===== src/rtl/cdb_arbiter_pkg.sv =====
// Shared types for the CDB arbiter: broadcast payload and source encoding.
package cdb_arbiter_pkg;

  localparam int XLEN     = 32;
  localparam int ROB_ID_W = 4;

  typedef struct packed {
    logic [ROB_ID_W-1:0] idx;
    logic [XLEN-1:0]     val;
  } cdb_entry_t;

  typedef enum logic {
    SRC_ALU = 1'b0,
    SRC_LSB = 1'b1
  } cdb_src_e;

endpackage


===== src/rtl/cdb_arbiter_fifo.sv =====
// Per-requester skid FIFO; DEPTH must be a power of two so pointers wrap naturally.
module cdb_fifo
  import cdb_arbiter_pkg::*;
#(
  parameter int DEPTH = 4
) (
  input  logic                   clk,
  input  logic                   rst,
  input  logic                   flush,
  input  logic                   push,
  input  logic                   pop,
  input  cdb_entry_t             wr_entry,
  output cdb_entry_t             head,
  output logic [$clog2(DEPTH):0] count
);

  localparam int PTR_W = $clog2(DEPTH);

  cdb_entry_t       mem [DEPTH];
  logic [PTR_W-1:0] rd_ptr;
  logic [PTR_W-1:0] wr_ptr;

  always_ff @(posedge clk or negedge rst) begin
    if (!rst) begin
      rd_ptr <= '0;
      wr_ptr <= '0;
      count  <= '0;
    end else if (flush) begin
      rd_ptr <= '0;
      wr_ptr <= '0;
      count  <= '0;
    end else begin
      if (push) wr_ptr <= wr_ptr + 1'b1;
      if (pop)  rd_ptr <= rd_ptr + 1'b1;
      case ({push, pop})
        2'b10:   count <= count + 1'b1;
        2'b01:   count <= count - 1'b1;
        default: count <= count;
      endcase
    end
  end

  // Storage needs no reset: only slots between rd_ptr and wr_ptr are ever read.
  always_ff @(posedge clk) begin
    if (push && !flush) mem[wr_ptr] <= wr_entry;
  end

  assign head = mem[rd_ptr];

endmodule


===== src/rtl/cdb_arbiter.sv =====
// Round-robin arbiter sharing the CDB between ALU and LSB, each behind a skid FIFO.
// Define CDB_STATS_EN to add the stat_conflict / stat_stall counters.
module cdb_arbiter
  import cdb_arbiter_pkg::*;
#(
  parameter int FIFO_DEPTH = 4
) (
  input  logic                clk,
  input  logic                rst,
  input  logic                rdy,
  input  logic                jp_wrong,
  input  logic                alu_valid,
  input  logic [ROB_ID_W-1:0] alu_idx,
  input  logic [XLEN-1:0]     alu_val,
  output logic                alu_ready,
  input  logic                lsb_valid,
  input  logic [ROB_ID_W-1:0] lsb_idx,
  input  logic [XLEN-1:0]     lsb_val,
  output logic                lsb_ready,
  output logic                cdb_valid,
  output logic                cdb_src,
  output logic [ROB_ID_W-1:0] cdb_idx,
  output logic [XLEN-1:0]     cdb_val
`ifdef CDB_STATS_EN
  ,
  output logic [31:0]         stat_conflict,
  output logic [31:0]         stat_stall
`endif
);

  localparam int CNT_W = $clog2(FIFO_DEPTH) + 1;
  localparam logic [CNT_W-1:0] FULL_COUNT = CNT_W'(FIFO_DEPTH);

  logic [CNT_W-1:0] alu_count, lsb_count;
  cdb_entry_t       alu_head, lsb_head, pop_entry;
  logic             arb_en, alu_push, lsb_push, alu_pop, lsb_pop;
  logic             alu_pending, lsb_pending;
  cdb_src_e         rr_last, winner;

  // Ready comes from the registered count only, so a full FIFO never accepts even if it pops.
  assign alu_ready   = rst && rdy && (alu_count < FULL_COUNT);
  assign lsb_ready   = rst && rdy && (lsb_count < FULL_COUNT);
  assign arb_en      = rdy && !jp_wrong;
  assign alu_push    = alu_valid && alu_ready && arb_en;
  assign lsb_push    = lsb_valid && lsb_ready && arb_en;
  assign alu_pending = (alu_count != '0);
  assign lsb_pending = (lsb_count != '0);

  always_comb begin
    winner = SRC_ALU;
    if (alu_pending && lsb_pending) winner = (rr_last == SRC_ALU) ? SRC_LSB : SRC_ALU;
    else if (lsb_pending)           winner = SRC_LSB;
  end

  assign alu_pop   = arb_en && alu_pending && (winner == SRC_ALU);
  assign lsb_pop   = arb_en && lsb_pending && (winner == SRC_LSB);
  assign pop_entry = (winner == SRC_LSB) ? lsb_head : alu_head;

  cdb_fifo #(.DEPTH(FIFO_DEPTH)) u_alu_fifo (
    .clk      (clk),
    .rst      (rst),
    .flush    (jp_wrong),
    .push     (alu_push),
    .pop      (alu_pop),
    .wr_entry ('{idx: alu_idx, val: alu_val}),
    .head     (alu_head),
    .count    (alu_count)
  );

  cdb_fifo #(.DEPTH(FIFO_DEPTH)) u_lsb_fifo (
    .clk      (clk),
    .rst      (rst),
    .flush    (jp_wrong),
    .push     (lsb_push),
    .pop      (lsb_pop),
    .wr_entry ('{idx: lsb_idx, val: lsb_val}),
    .head     (lsb_head),
    .count    (lsb_count)
  );

  // rr_last starts at LSB so the ALU wins the first tie; it only moves on a real tie.
  always_ff @(posedge clk or negedge rst) begin
    if (!rst) begin
      cdb_valid <= 1'b0;
      cdb_src   <= 1'b0;
      cdb_idx   <= '0;
      cdb_val   <= '0;
      rr_last   <= SRC_LSB;
    end else if (jp_wrong) begin
      cdb_valid <= 1'b0;
    end else if (rdy) begin
      if (alu_pop || lsb_pop) begin
        cdb_valid <= 1'b1;
        cdb_src   <= winner;
        cdb_idx   <= pop_entry.idx;
        cdb_val   <= pop_entry.val;
        if (alu_pending && lsb_pending) rr_last <= winner;
      end else begin
        cdb_valid <= 1'b0;
      end
    end
  end

`ifdef CDB_STATS_EN
  logic conflict_evt, stall_evt;

  assign conflict_evt = arb_en && alu_pending && lsb_pending;
  assign stall_evt    = (alu_valid && !alu_ready) || (lsb_valid && !lsb_ready);

  always_ff @(posedge clk or negedge rst) begin
    if (!rst) begin
      stat_conflict <= '0;
      stat_stall    <= '0;
    end else if (rdy) begin
      if (conflict_evt && (stat_conflict != '1)) stat_conflict <= stat_conflict + 1'b1;
      if (stall_evt && (stat_stall != '1))       stat_stall    <= stat_stall + 1'b1;
    end
  end
`endif

endmodule


===== config.mk =====
export PLATFORM = asap7
export DESIGN_NAME = cdb_arbiter
export DESIGN_NICKNAME = d
export VERILOG_FILES = /design/src/rtl/cdb_arbiter_pkg.sv /design/src/rtl/cdb_arbiter_fifo.sv /design/src/rtl/cdb_arbiter.sv
export SDC_FILE = /design/constraint.sdc
export NUM_CORES = 1
export LEC_CHECK = 0
export ABC_AREA = 1
export BUFFER_PORTS_ARGS = -buffer_cell BUFx3_ASAP7_75t_R
export CAP_MARGIN = 40
export CORE_UTILIZATION = 51
export CORNER = BC
export CTS_CLUSTER_DIAMETER = 20
export DETAILED_ROUTE_END_ITERATION = 10
export PLACE_DENSITY = 0.71
export SETUP_SLACK_MARGIN = 15.0
export SYNTH_ARGS = -nofsm -noshare
export SYNTH_HDL_FRONTEND = slang
export SYNTH_HIERARCHICAL = 1
export SYNTH_MINIMUM_KEEP_SIZE = 0
export SYNTH_SLANG_ARGS = --single-unit

===== constraint.sdc =====
# times in ps, capacitances in fF
create_clock -name clk -period 372 [get_ports clk]
set_clock_uncertainty 20 [all_clocks]
set_input_delay 55.8 -clock clk [delete_from_list [all_inputs] [get_ports clk]]
set_output_delay 55.8 -clock clk [all_outputs]
set_load 10 [all_outputs]

==> impl_metrics.py, run 1 <==
metrics = {
    "logic_synthesis": {
        "synth_seq_cells": 341,
        "synth_warnings": 34,
        "syn_inst": 1939,
        "yosysSeqAreaShare": 0.417,
        "ys_types": 26,
        "synth_area_per_cell_um2": 0.129,
        "syn-cell-area_um2": 249,
    },
    "clocking": {
        "numCtsBuffers": 18,
        "cts.repair.resized": 0,
        "clockBufferDepth": 3,
        "clk_pin_slew_ps": 15,
        "h-tree-depth": 1,
        "cts_tree": "done",
        "cts_root_buf": "BUFx8",
        "clock_sinks": 341,
        "cts_setup_buffers": 0,
        "cts_hold_buf": 130,
        "clock_latency_ps": 69,
    },
    "sta": {
        "timing.setup.tns_ps": 0,
        "rsz0062_at_grt": "false",
        "slew_headroom": 0.0407,
        "period_share": 0.860,
        "hold_viol_final": 0,
        "maxSlewViolCount": 0,
        "fmax_ghz": 3.13,
        "min_period_ps": 320,
        "worstMarginPinSlew_ps": 307,
        "setup_viol": 0,
    },
    "worst_setup_path": {
        "r2r_slack_ps": 52,
        "crit_arrival_ps": 351,
        "rr_worst_depth": 7,
        "crit_type": "reg -> reg",
        "r2r-start": "u_lsb_fifo/rd_ptr[0]",
        "timing.rr.end": "cdb_val[8]",
        "start_kind": "register",
        "crit_path_end_kind": "register",
        "critPathMaxFanout": 109,
        "critPathRequiredTime_ps": 403,
    },
    "global_routing": {
        "track_usage": 0.104,
        "grt_pass1_wl_mm": 8.05,
        "grt_pass1_vias": 15728,
        "grt_max_degree": 110,
        "grt_overflow": 0,
    },
    "drt": {
        "detail_route.wl_per_cell_um": 2.17,
        "drc": 0,
        "ant_nets": 0,
        "drtPass1Iterations": 4,
        "viasPerCell": 7.28,
        "vias": 17082,
        "first_iter_violations": 402,
        "wl_mm": 5.09,
    },
    "die": {
        "ios": 118,
        "dieArea_um2": 582,
        "die_x_um": 24.1,
        "die_height_um": 24.1,
        "coreArea_um2": 483,
        "start_util": 0.516,
        "fp-row-count": 81,
    },
    "power": {
        "leakagePower_nw": 167,
        "powerDensity_mw_per_mm2": 17900,
        "vdd_ir_drop_max_mv": 7.31,
    },
    "layout": {
        "finalNetCount": 2251,
        "fill_cells": 2524,
        "final_common_cell": "AO21x1",
        "final_cell_mix": "AO21x1, OAI21x1, DFFHQNx1",
        "layout-drive-gt1-share": 0.215,
        "n_antenna_cell": 0,
        "syn2layout_area_growth_pct": 10.7,
        "utilization": 0.571,
    },
    "placement": {
        "place.gp.congestion": 0.570,
        "port_buffers": 117,
        "hpwl_mm": 3.26,
    },
    "hold_path": {
        "hold_path.class": "in -> reg",
        "min_to": "u_alu_fifo/mem[2][1]",
        "min-delay-start": "alu_val[1]",
        "hold_path_depth": 4,
    },
    "run": {
        "maxCapViolCount": 0,
    },
    "status": {
        "status": "finished clean",
    },
}
report_power, final:
| part | internal (mW) | switching (mW) |
|---|---|---|
| Sequential | 1.70 | 0.0959 |
| Combinational | 0.862 | 1.30 |
| Clock | 0.504 | 0.484 |
| Total | 3.07 | 1.88 |
worst max-delay path by stage:
stage	start	endpoint	slack [ps]	cells past startpoint
3_3_place_gp	jp_wrong	u_alu_fifo/mem[1][6]	48	11
6_report	u_lsb_fifo/rd_ptr[0]	cdb_val[8]	52	7
5_1_grt	u_alu_fifo/count[2]	u_alu_fifo/mem[2][33]	51	9
3_5_place_dp	jp_wrong	u_alu_fifo/mem[1][6]	45	11
4_1_cts	u_alu_fifo/count[2]	u_alu_fifo/mem[1][6]	66	10
2_1_floorplan	u_alu_fifo/count[2]	u_alu_fifo/count[2]	60	11
metrics by stage:
| step | hold slack [ps] | setup WS [ps] | cell area [um2] | std cells | total power [mW] |
|---|---|---|---|---|---|
| 6_report | 1.92 | 52.2 | 276 | 2345 | 4.95 |
| 5_1_grt | 0.0487 | 51.2 | 276 | 2345 | 5.07 |
| 4_1_cts | 0.155 | 65.7 | 275 | 2332 | 4.94 |
| 3_5_place_dp | 22.2 | 45.0 | 259 | 2170 | 3.95 |
| 3_3_place_gp | 22.0 | 48.0 | 259 | 2170 | 3.94 |
| 2_1_floorplan | 10.0 | 59.6 | 252 | 1989 | 3.65 |
state kept, by name, indices dropped and copies added, names as in the netlist:
name,cells
rr_last,1
u_lsb_fifo/rd_ptr,2
cdb_idx,4
cdb_valid,1
u_lsb_fifo/count,3
u_lsb_fifo/mem,144
cdb_src,1
u_alu_fifo/count,3
u_alu_fifo/rd_ptr,2
u_alu_fifo/wr_ptr,2
cdb_val,32
u_alu_fifo/mem,144
u_lsb_fifo/wr_ptr,2
routing by layer:
| metal | GRT usage | up-vias | wire, um | share of wire |
|---|---|---|---|---|
| M7 | 0 | - | 0 | 0 |
| M6 | 0 | 0 | 0 | 0 |
| M5 | 0.0191 | 0 | 130 | 0.026 |
| M4 | 0.0146 | 105 | 370 | 0.073 |
| M3 | 0.214 | 830 | 2480 | 0.49 |
| M2 | 0.258 | 9402 | 2100 | 0.41 |
| M1 | - | 6745 | - | - |
worst max-delay path: stages, from the launching register on:
cell and delay [ps]:
DFFASRHQNx1 46, BUFx6f 28, AND2x2 58, OAI22x1 11, INVx1 12, NOR2x1 10, OAI21x1 11, NAND2x1 11
area by class of cell:
| type | count | area, um2 | share of cell area |
|---|---|---|---|
| Multi-Input combinational cell | 1208 | 122 | 0.442 |
| Sequential cell | 341 | 104 | 0.377 |
| Tap cell | 162 | 4.72 | 0.0171 |
| Tie cell | 53 | 2.32 | 0.00840 |
| Clock inverter | 5 | 0.408 | 0.00148 |
| Inverter | 248 | 10.9 | 0.0397 |
| Timing Repair Buffer | 301 | 24.8 | 0.0897 |
| Clock buffer | 27 | 6.68 | 0.0242 |
cell usage after synthesis:
cell type    count  area share
AO21x1         366        0.13
OAI21x1        331        0.15
DFFHQNx1       288        0.34
INVx1          245       0.043
NAND2x1        159       0.056
NOR2x1         123       0.043
BUFx2           97       0.028
AND2x2          78       0.027
OAI22x1         72       0.042
DFFASRHQNx1     53       0.081
OA21x2          38       0.016
BUFx3           29       0.010
AOI21x1          9      0.0042
NAND2x2          9      0.0053
AND3x1           6      0.0021
BUFx12f          6      0.0063
BUFx6f           6      0.0035
NAND3x1          6      0.0039
NOR2x2           5      0.0029
TIEHIx1          3     0.00053
XOR2x2           3      0.0019
FAx1             2      0.0016
INVx4            2     0.00070
BUFx4f           1     0.00047
INVx2            1     0.00023
NOR3x1           1     0.00064
cells by family (layout without fill, tap and decap cells):
logic type | after synthesis | after routing | share of synthesized area
and+or+nand+nor | 387 | 387 | 0.141
xor gates and xnor gates | 3 | 3 | 0.00193
other | 3 | 53 | 0.000526
buffers and inverters | 387 | 581 | 0.0927
DFF | 341 | 341 | 0.417
adders and majority gates | 2 | 2 | 0.00164
AOI/OAI and AO/OA | 816 | 816 | 0.345
Note: power is estimated with default switching activity, not from simulation.
==> inputs of run 2 (changes only) <==
Settings changed: ABC_AREA 1 to default.
==> run 2 against run 1 <==
Compared with the run above:
- via count fell by 11%
- largest power group is now registers
- critical endpoint is now u_alu_fifo/mem[2][25]
- flip-flop and latch count did not move
- die area fell by 3.4%
- worst setup slack improved by 13 ps
- global-route usage fell by 1.3 points
- routed wire length fell by 15%
- synthesized cell count fell by 7.2%
- first-iteration DRC count rose by 5.2%
- maximum frequency rose by 4.4%
==> impl_metrics.py, run 2 <==
metrics = {
    "clocking": {
        "numCtsBuffers": 19,
        "h-tree-depth": 1,
        "clock_sinks": 341,
        "cts_root_buf": "BUFx8",
        "clk_pin_slew_ps": 13,
        "clockBufferDepth": 3,
        "cts_setup_buffers": 0,
        "cts_tree": "done",
        "cts_hold_buf": 152,
        "clock_latency_ps": 67,
        "cts.repair.resized": 0,
    },
    "layout": {
        "fill_cells": 2444,
        "n_antenna_cell": 0,
        "final_common_cell": "NOR2x1",
        "final_cell_mix": "NOR2x1, DFFHQNx1, AO21x2",
        "layout-drive-gt1-share": 0.384,
        "finalNetCount": 2124,
        "top_regs": "u_alu_fifo/mem: 144 flops, u_lsb_fifo/mem: 144 flops, cdb_val: 32 flops",
        "syn2layout_area_growth_pct": 8.75,
    },
    "worst_setup_path": {
        "cp_cell_sequence": "INVx1, INVx1, AND3x1, AND3x1, AND4x2, BUFx6f, NOR2x1, AO21x2",
        "crit_arrival_ps": 349,
        "crit_path_end_kind": "register",
        "rr_worst_depth": 8,
        "cpMaxStageDelayCell": "AND4x2",
        "critPathRequiredTime_ps": 414,
        "critPathMaxStageDelay_ps": 52,
        "critPathMaxFanout": 38,
        "crit_type": "reg -> reg",
        "start_kind": "register",
    },
    "drt": {
        "detail_route.wl_per_cell_um": 1.94,
        "first_iter_violations": 423,
        "ant_nets": 0,
        "drc": 0,
        "vias": 15207,
        "drtPass1Iterations": 4,
        "wl_mm": 4.31,
        "viasPerCell": 6.86,
    },
    "global_routing": {
        "grt_pass1_wl_mm": 6.89,
        "grt_overflow": 0,
        "track_usage": 0.0910,
        "grt_pass1_vias": 13949,
        "grt_max_degree": 76,
    },
    "logic_synthesis": {
        "synth_area_leaders": "DFFHQNx1, NOR2x1, AO21x2",
        "synth_compound_area_frac": 0.253,
        "synth_seq_cells": 341,
        "yosysTopAreaCell": "DFFHQNx1",
        "ys_types": 31,
        "syn-cell-area_um2": 240,
        "synth_warnings": 34,
        "synth_top_area_frac": 0.350,
        "ys.flop_type": "DFFHQNx1",
        "synthSimpleGateAreaFrac": 0.190,
        "synthXorXnorAreaFrac": 0.00601,
        "async_flop_share": 0.155,
        "yosysSeqAreaShare": 0.433,
        "synth_comb_area_leader": "compound AO/OA/AOI/OAI gates",
        "yosys-top-cells-count": "NOR2x1, DFFHQNx1, AO21x2",
        "synth_area_per_cell_um2": 0.134,
        "yosysMostFrequentCell": "NOR2x1",
        "synth_fa_ha_area_frac": 0.00170,
        "syn_inst": 1799,
    },
    "die": {
        "die_x_um": 23.7,
        "start_util": 0.514,
        "coreArea_um2": 468,
        "dieArea_um2": 562,
        "ios": 118,
        "die_height_um": 23.7,
        "fp-row-count": 80,
    },
    "sta": {
        "fmax_ghz": 3.26,
        "timing.setup.tns_ps": 0,
        "period_share": 0.824,
        "hold_viol_final": 0,
        "slew_headroom": 0.491,
        "setup_viol": 0,
        "rsz0062_at_grt": "false",
        "maxSlewViolCount": 0,
        "worstMarginPinSlew_ps": 163,
        "fin_ws_ps": 65.5,
        "min_period_ps": 306,
    },
    "power": {
        "vdd_ir_drop_max_mv": 8.64,
        "powerDensity_mw_per_mm2": 15800,
        "leakagePower_nw": 166,
    },
    "hold_path": {
        "hold_path.class": "in -> reg",
        "hold_path_depth": 4,
    },
    "run": {
        "maxCapViolCount": 0,
    },
    "placement": {
        "port_buffers": 117,
        "post-place-ws_ps": 81.1,
        "place.gp.congestion": 0.588,
        "hpwl_mm": 2.84,
    },
    "status": {
        "status": "finished clean",
    },
}
## run 2: changes by cell type after synthesis, moves of 53 or more
| cell | before | now |
|---|---|---|
| OA211x2 | 0 | 75 |
| NOR2x1 | 123 | 361 |
| NAND2x1 | 159 | 75 |
| OAI21x1 | 331 | 5 |
| BUFx2 | 97 | 44 |
| AO21x2 | 0 | 272 |
| AO21x1 | 366 | 162 |
| OAI22x1 | 72 | 0 |
## run 2: cells by family (layout without fill, tap and decap cells)
kind of cell | Yosys count | count (layout)
DFF | 341 | 341
AOI/OAI and AO/OA | 589 | 589
xor gates and xnor gates | 9 | 9
other | 3 | 53
adders and majority gates | 2 | 2
and+or+nand+nor | 517 | 517
buffers and inverters | 338 | 545
## run 2: cell type report
class	instances	area, um2	share of cell area
Tie cell	53	2.32	0.00887
Timing Repair Buffer	304	25.3	0.0968
Sequential cell	341	104	0.398
Clock inverter	4	0.335	0.00128
Inverter	208	9.16	0.0351
Clock buffer	29	7.12	0.0272
Tap cell	160	4.67	0.0179
Multi-Input combinational cell	1117	108	0.414
## run 2: final timing paths
path                                     start               endpoint  slack, ps
max                        u_alu_fifo/count[2]  u_alu_fifo/mem[2][25]         66
min                                 lsb_val[0]   u_lsb_fifo/mem[1][0]          8
max reg2reg                u_alu_fifo/count[2]  u_alu_fifo/mem[2][25]         66
min reg2reg                          cdb_valid              cdb_valid         25
max in group asynchronous                  rst                rr_last        239
min in group asynchronous                  rst    u_lsb_fifo/count[2]          9
## run 2: per-layer routing
layer	vias to the layer above	global-route usage	routed length, um
M1	6278	-	-
M2	8160	0.239	1890
M3	663	0.175	1990
M4	106	0.0163	330
M5	0	0.0152	102
M6	0	0	0
M7	-	0	0
## run 2: per-stage QoR
step	area, um2	util	power [mW]	instances	hold slack (ps)
finish	261	0.558	4.13	2216	8.23
global route	261	0.558	4.24	2216	3.20
CTS	261	0.558	4.15	2214	0.304
detailed placement	242	0.518	3.12	2029	24.9
global placement	242	0.518	3.12	2029	25.2
floorplan	242	-	2.90	1849	10.0
## run 2: where the power goes
part / internal (mW) / total, mW / switching [mW] / leakage (nW)
combinational: 0.615 / 1.31 / 0.693 / 114
clock: 0.533 / 1.01 / 0.480 / 7.16
sequential: 1.69 / 1.81 / 0.122 / 44.3
total: 2.84 / 4.13 / 1.30 / 166
## run 2: worst max-delay path: cells and delay by family, from the launching register on
kind | cells | cell delay, ps
simple gates | 4 | 127
buf+inv | 3 | 54
flops | 1 | 49
compound gates | 1 | 20
==> inputs of run 3 (changes only) <==
Settings changed: PLACE_DENSITY 0.71 to 0.74.
Clock period 372 ps to 280 ps, I/O delays scaled along.
==> run 3 against run 2 <==
Compared with the run above:
- worst setup slack worse by 49 ps
- largest cell class unchanged
- critical endpoint is now u_lsb_fifo/mem[0][32]
- sequential share of layout area is 2.0 points lower
- first-iteration DRC count is 8.0% lower
- combinational power is 40% higher
==> impl_metrics.py, run 3 (synthesis gave the netlist of run 2 again) <==
metrics = {
    "status": {
        "status": "finished clean",
    },
    "clocking": {
        "clockBufferDepth": 3,
        "cts_tree": "done",
        "h-tree-depth": 1,
        "cts_root_buf": "BUFx8",
        "clk_pin_slew_ps": 14,
        "numCtsBuffers": 19,
        "clock_latency_ps": 70,
        "clock_sinks": 341,
    },
    "layout": {
        "final_area_um2": 275,
        "syn2layout_area_growth_pct": 14.5,
        "final_common_cell": "NOR2x1",
        "final_cell_mix": "NOR2x1, DFFHQNx1, BUFx2",
        "finalNonFillerCells": 2377,
        "finalNetCount": 2285,
        "n_antenna_cell": 0,
        "utilization": 0.588,
        "layout-drive-gt1-share": 0.433,
        "top_regs": "u_alu_fifo/mem: 144 flops, u_lsb_fifo/mem: 144 flops, cdb_val: 32 flops",
    },
    "placement": {
        "hpwl_mm": 3.03,
        "post_dp_cell_area_um2": 246,
        "place.gp.congestion": 0.571,
        "dp.cells": 2059,
        "port_buffers": 117,
        "post-place-ws_ps": 14.3,
    },
    "worst_setup_path": {
        "crit_path_end_kind": "register",
        "cpMaxStageDelayCell": "DFFASRHQNx1",
        "critPathRequiredTime_ps": 321,
        "start_kind": "register",
        "cp_cell_sequence": "INVx2, INVx1, AND3x4, AND3x1, AND4x2, BUFx6f, NOR2x1, AO21x2, BUFx2",
        "critPathMaxStageDelay_ps": 47,
        "critPathMaxFanout": 35,
        "crit_type": "reg -> reg",
        "crit_arrival_ps": 304,
    },
    "power": {
        "leakagePower_nw": 179,
        "p_sw_mw": 1.78,
        "p_clk_frac": 0.246,
        "swShare": 0.317,
        "powerDensity_mw_per_mm2": 20500,
        "seqPwrFrac": 0.428,
        "power.internal_mw": 3.85,
        "comb_power_share": 0.326,
        "vdd_ir_drop_max_mv": 11.5,
        "power_mw": 5.63,
    },
    "drt": {
        "drc": 0,
        "first_iter_violations": 389,
        "m3WireLength_mm": 2.19,
        "wl_m2_mm": 1.98,
        "viasPerCell": 6.73,
        "dr_wl_m4_um": 293,
        "vias": 15990,
        "detail_route.wl_per_cell_um": 1.92,
        "ant_nets": 0,
        "drtPass1Iterations": 4,
        "wl_mm": 4.57,
    },
    "sta": {
        "hold_viol_final": 0,
        "timing.setup.tns_ps": 0,
        "slew_headroom": 0.667,
        "whs_ps": 4.17,
        "worstMarginPinSlew_ps": 107,
        "setup_viol": 0,
        "fin_ws_ps": 16.7,
        "rsz0062_at_grt": "false",
        "min_period_ps": 263,
        "maxSlewViolCount": 0,
        "fmax_ghz": 3.80,
        "period_share": 0.941,
    },
    "global_routing": {
        "grt_pass1_wl_mm": 7.30,
        "grt_max_degree": 45,
        "grt_overflow": 0,
        "grt_pass1_vias": 15029,
        "track_usage": 0.0965,
    },
    "die": {
        "die_height_um": 23.7,
        "fp-row-count": 80,
        "start_util": 0.514,
        "coreArea_um2": 468,
        "ios": 118,
        "dieArea_um2": 562,
        "die_x_um": 23.7,
    },
    "run": {
        "maxCapViolCount": 0,
    },
    "hold_path": {
        "hold_path.class": "in -> reg",
    },
}
## run 3: cell types whose count changed in the layout (fill, tap and decap cells not counted), sizes merged
cell / before / now
BUF: 333 / 492
CKINVDC: 0 / 1
INV: 212 / 213
## run 3: cell type report
type / count / area, um2
clock buffer: 27 / 7.01
clock inverter: 6 / 0.875
fill: 2467 / 193
inverter: 208 / 9.23
multi-input combinational: 1117 / 109
sequential: 341 / 104
tap: 160 / 4.67
tie: 53 / 2.32
timing repair buffer: 465 / 38.4
## run 3: metal layers
layer  vias to the layer above  global-route usage  part of all wire
M7                           -                   0                 0
M6                           0                   0                 0
M5                           0              0.0157             0.023
M4                         113              0.0147             0.064
M3                         665               0.196              0.48
M2                        8612               0.243              0.43
M1                        6600                   -                 -
## run 3: power groups by stage
stage	logic [mW]	clock network [mW]	registers, mW
2_1_floorplan	1.40	0	2.45
3_3_place_gp	1.69	0	2.47
3_5_place_dp	1.70	0	2.47
4_1_cts	1.83	1.40	2.41
5_1_grt	1.90	1.45	2.42
6_report	1.83	1.39	2.41
## run 3: what timing repair did
| item | 4_1_cts | 5_1_grt |
|---|---|---|
| hold endpoints to repair | 355 | 0 |
| setup buffers | 0 | 7 |
| gates resized for setup | 1 | 6 |
| endpoints found under the setup margin | 1 | 35 |
| hold buffers | 278 | 0 |
| pin swaps | 0 | 2 |
## run 3: worst max-delay path, delay by kind of cell, from the launching register on
family                 cells  cell delay [ps]
flip-flops                 1               47
buffers and inverters      4               58
AO/OA/AOI/OAI              1               19
AND/OR/NAND/NOR            4               98
## run 3: final timing paths
path / slack [ps] / cells after the start / startpoint / to
worst max-delay path: 17 / 9 / u_lsb_fifo/count[2] / u_lsb_fifo/mem[0][32]
worst min-delay path: 4 / 5 / jp_wrong / u_alu_fifo/count[2]
worst min register to register: 30 / 2 / cdb_val[5] / cdb_val[5]
min in group asynchronous: 8 / 5 / rst / cdb_val[3]
max in group asynchronous: 197 / 4 / rst / cdb_val[25]
worst max register to register: 17 / 9 / u_lsb_fifo/count[2] / u_lsb_fifo/mem[0][32]
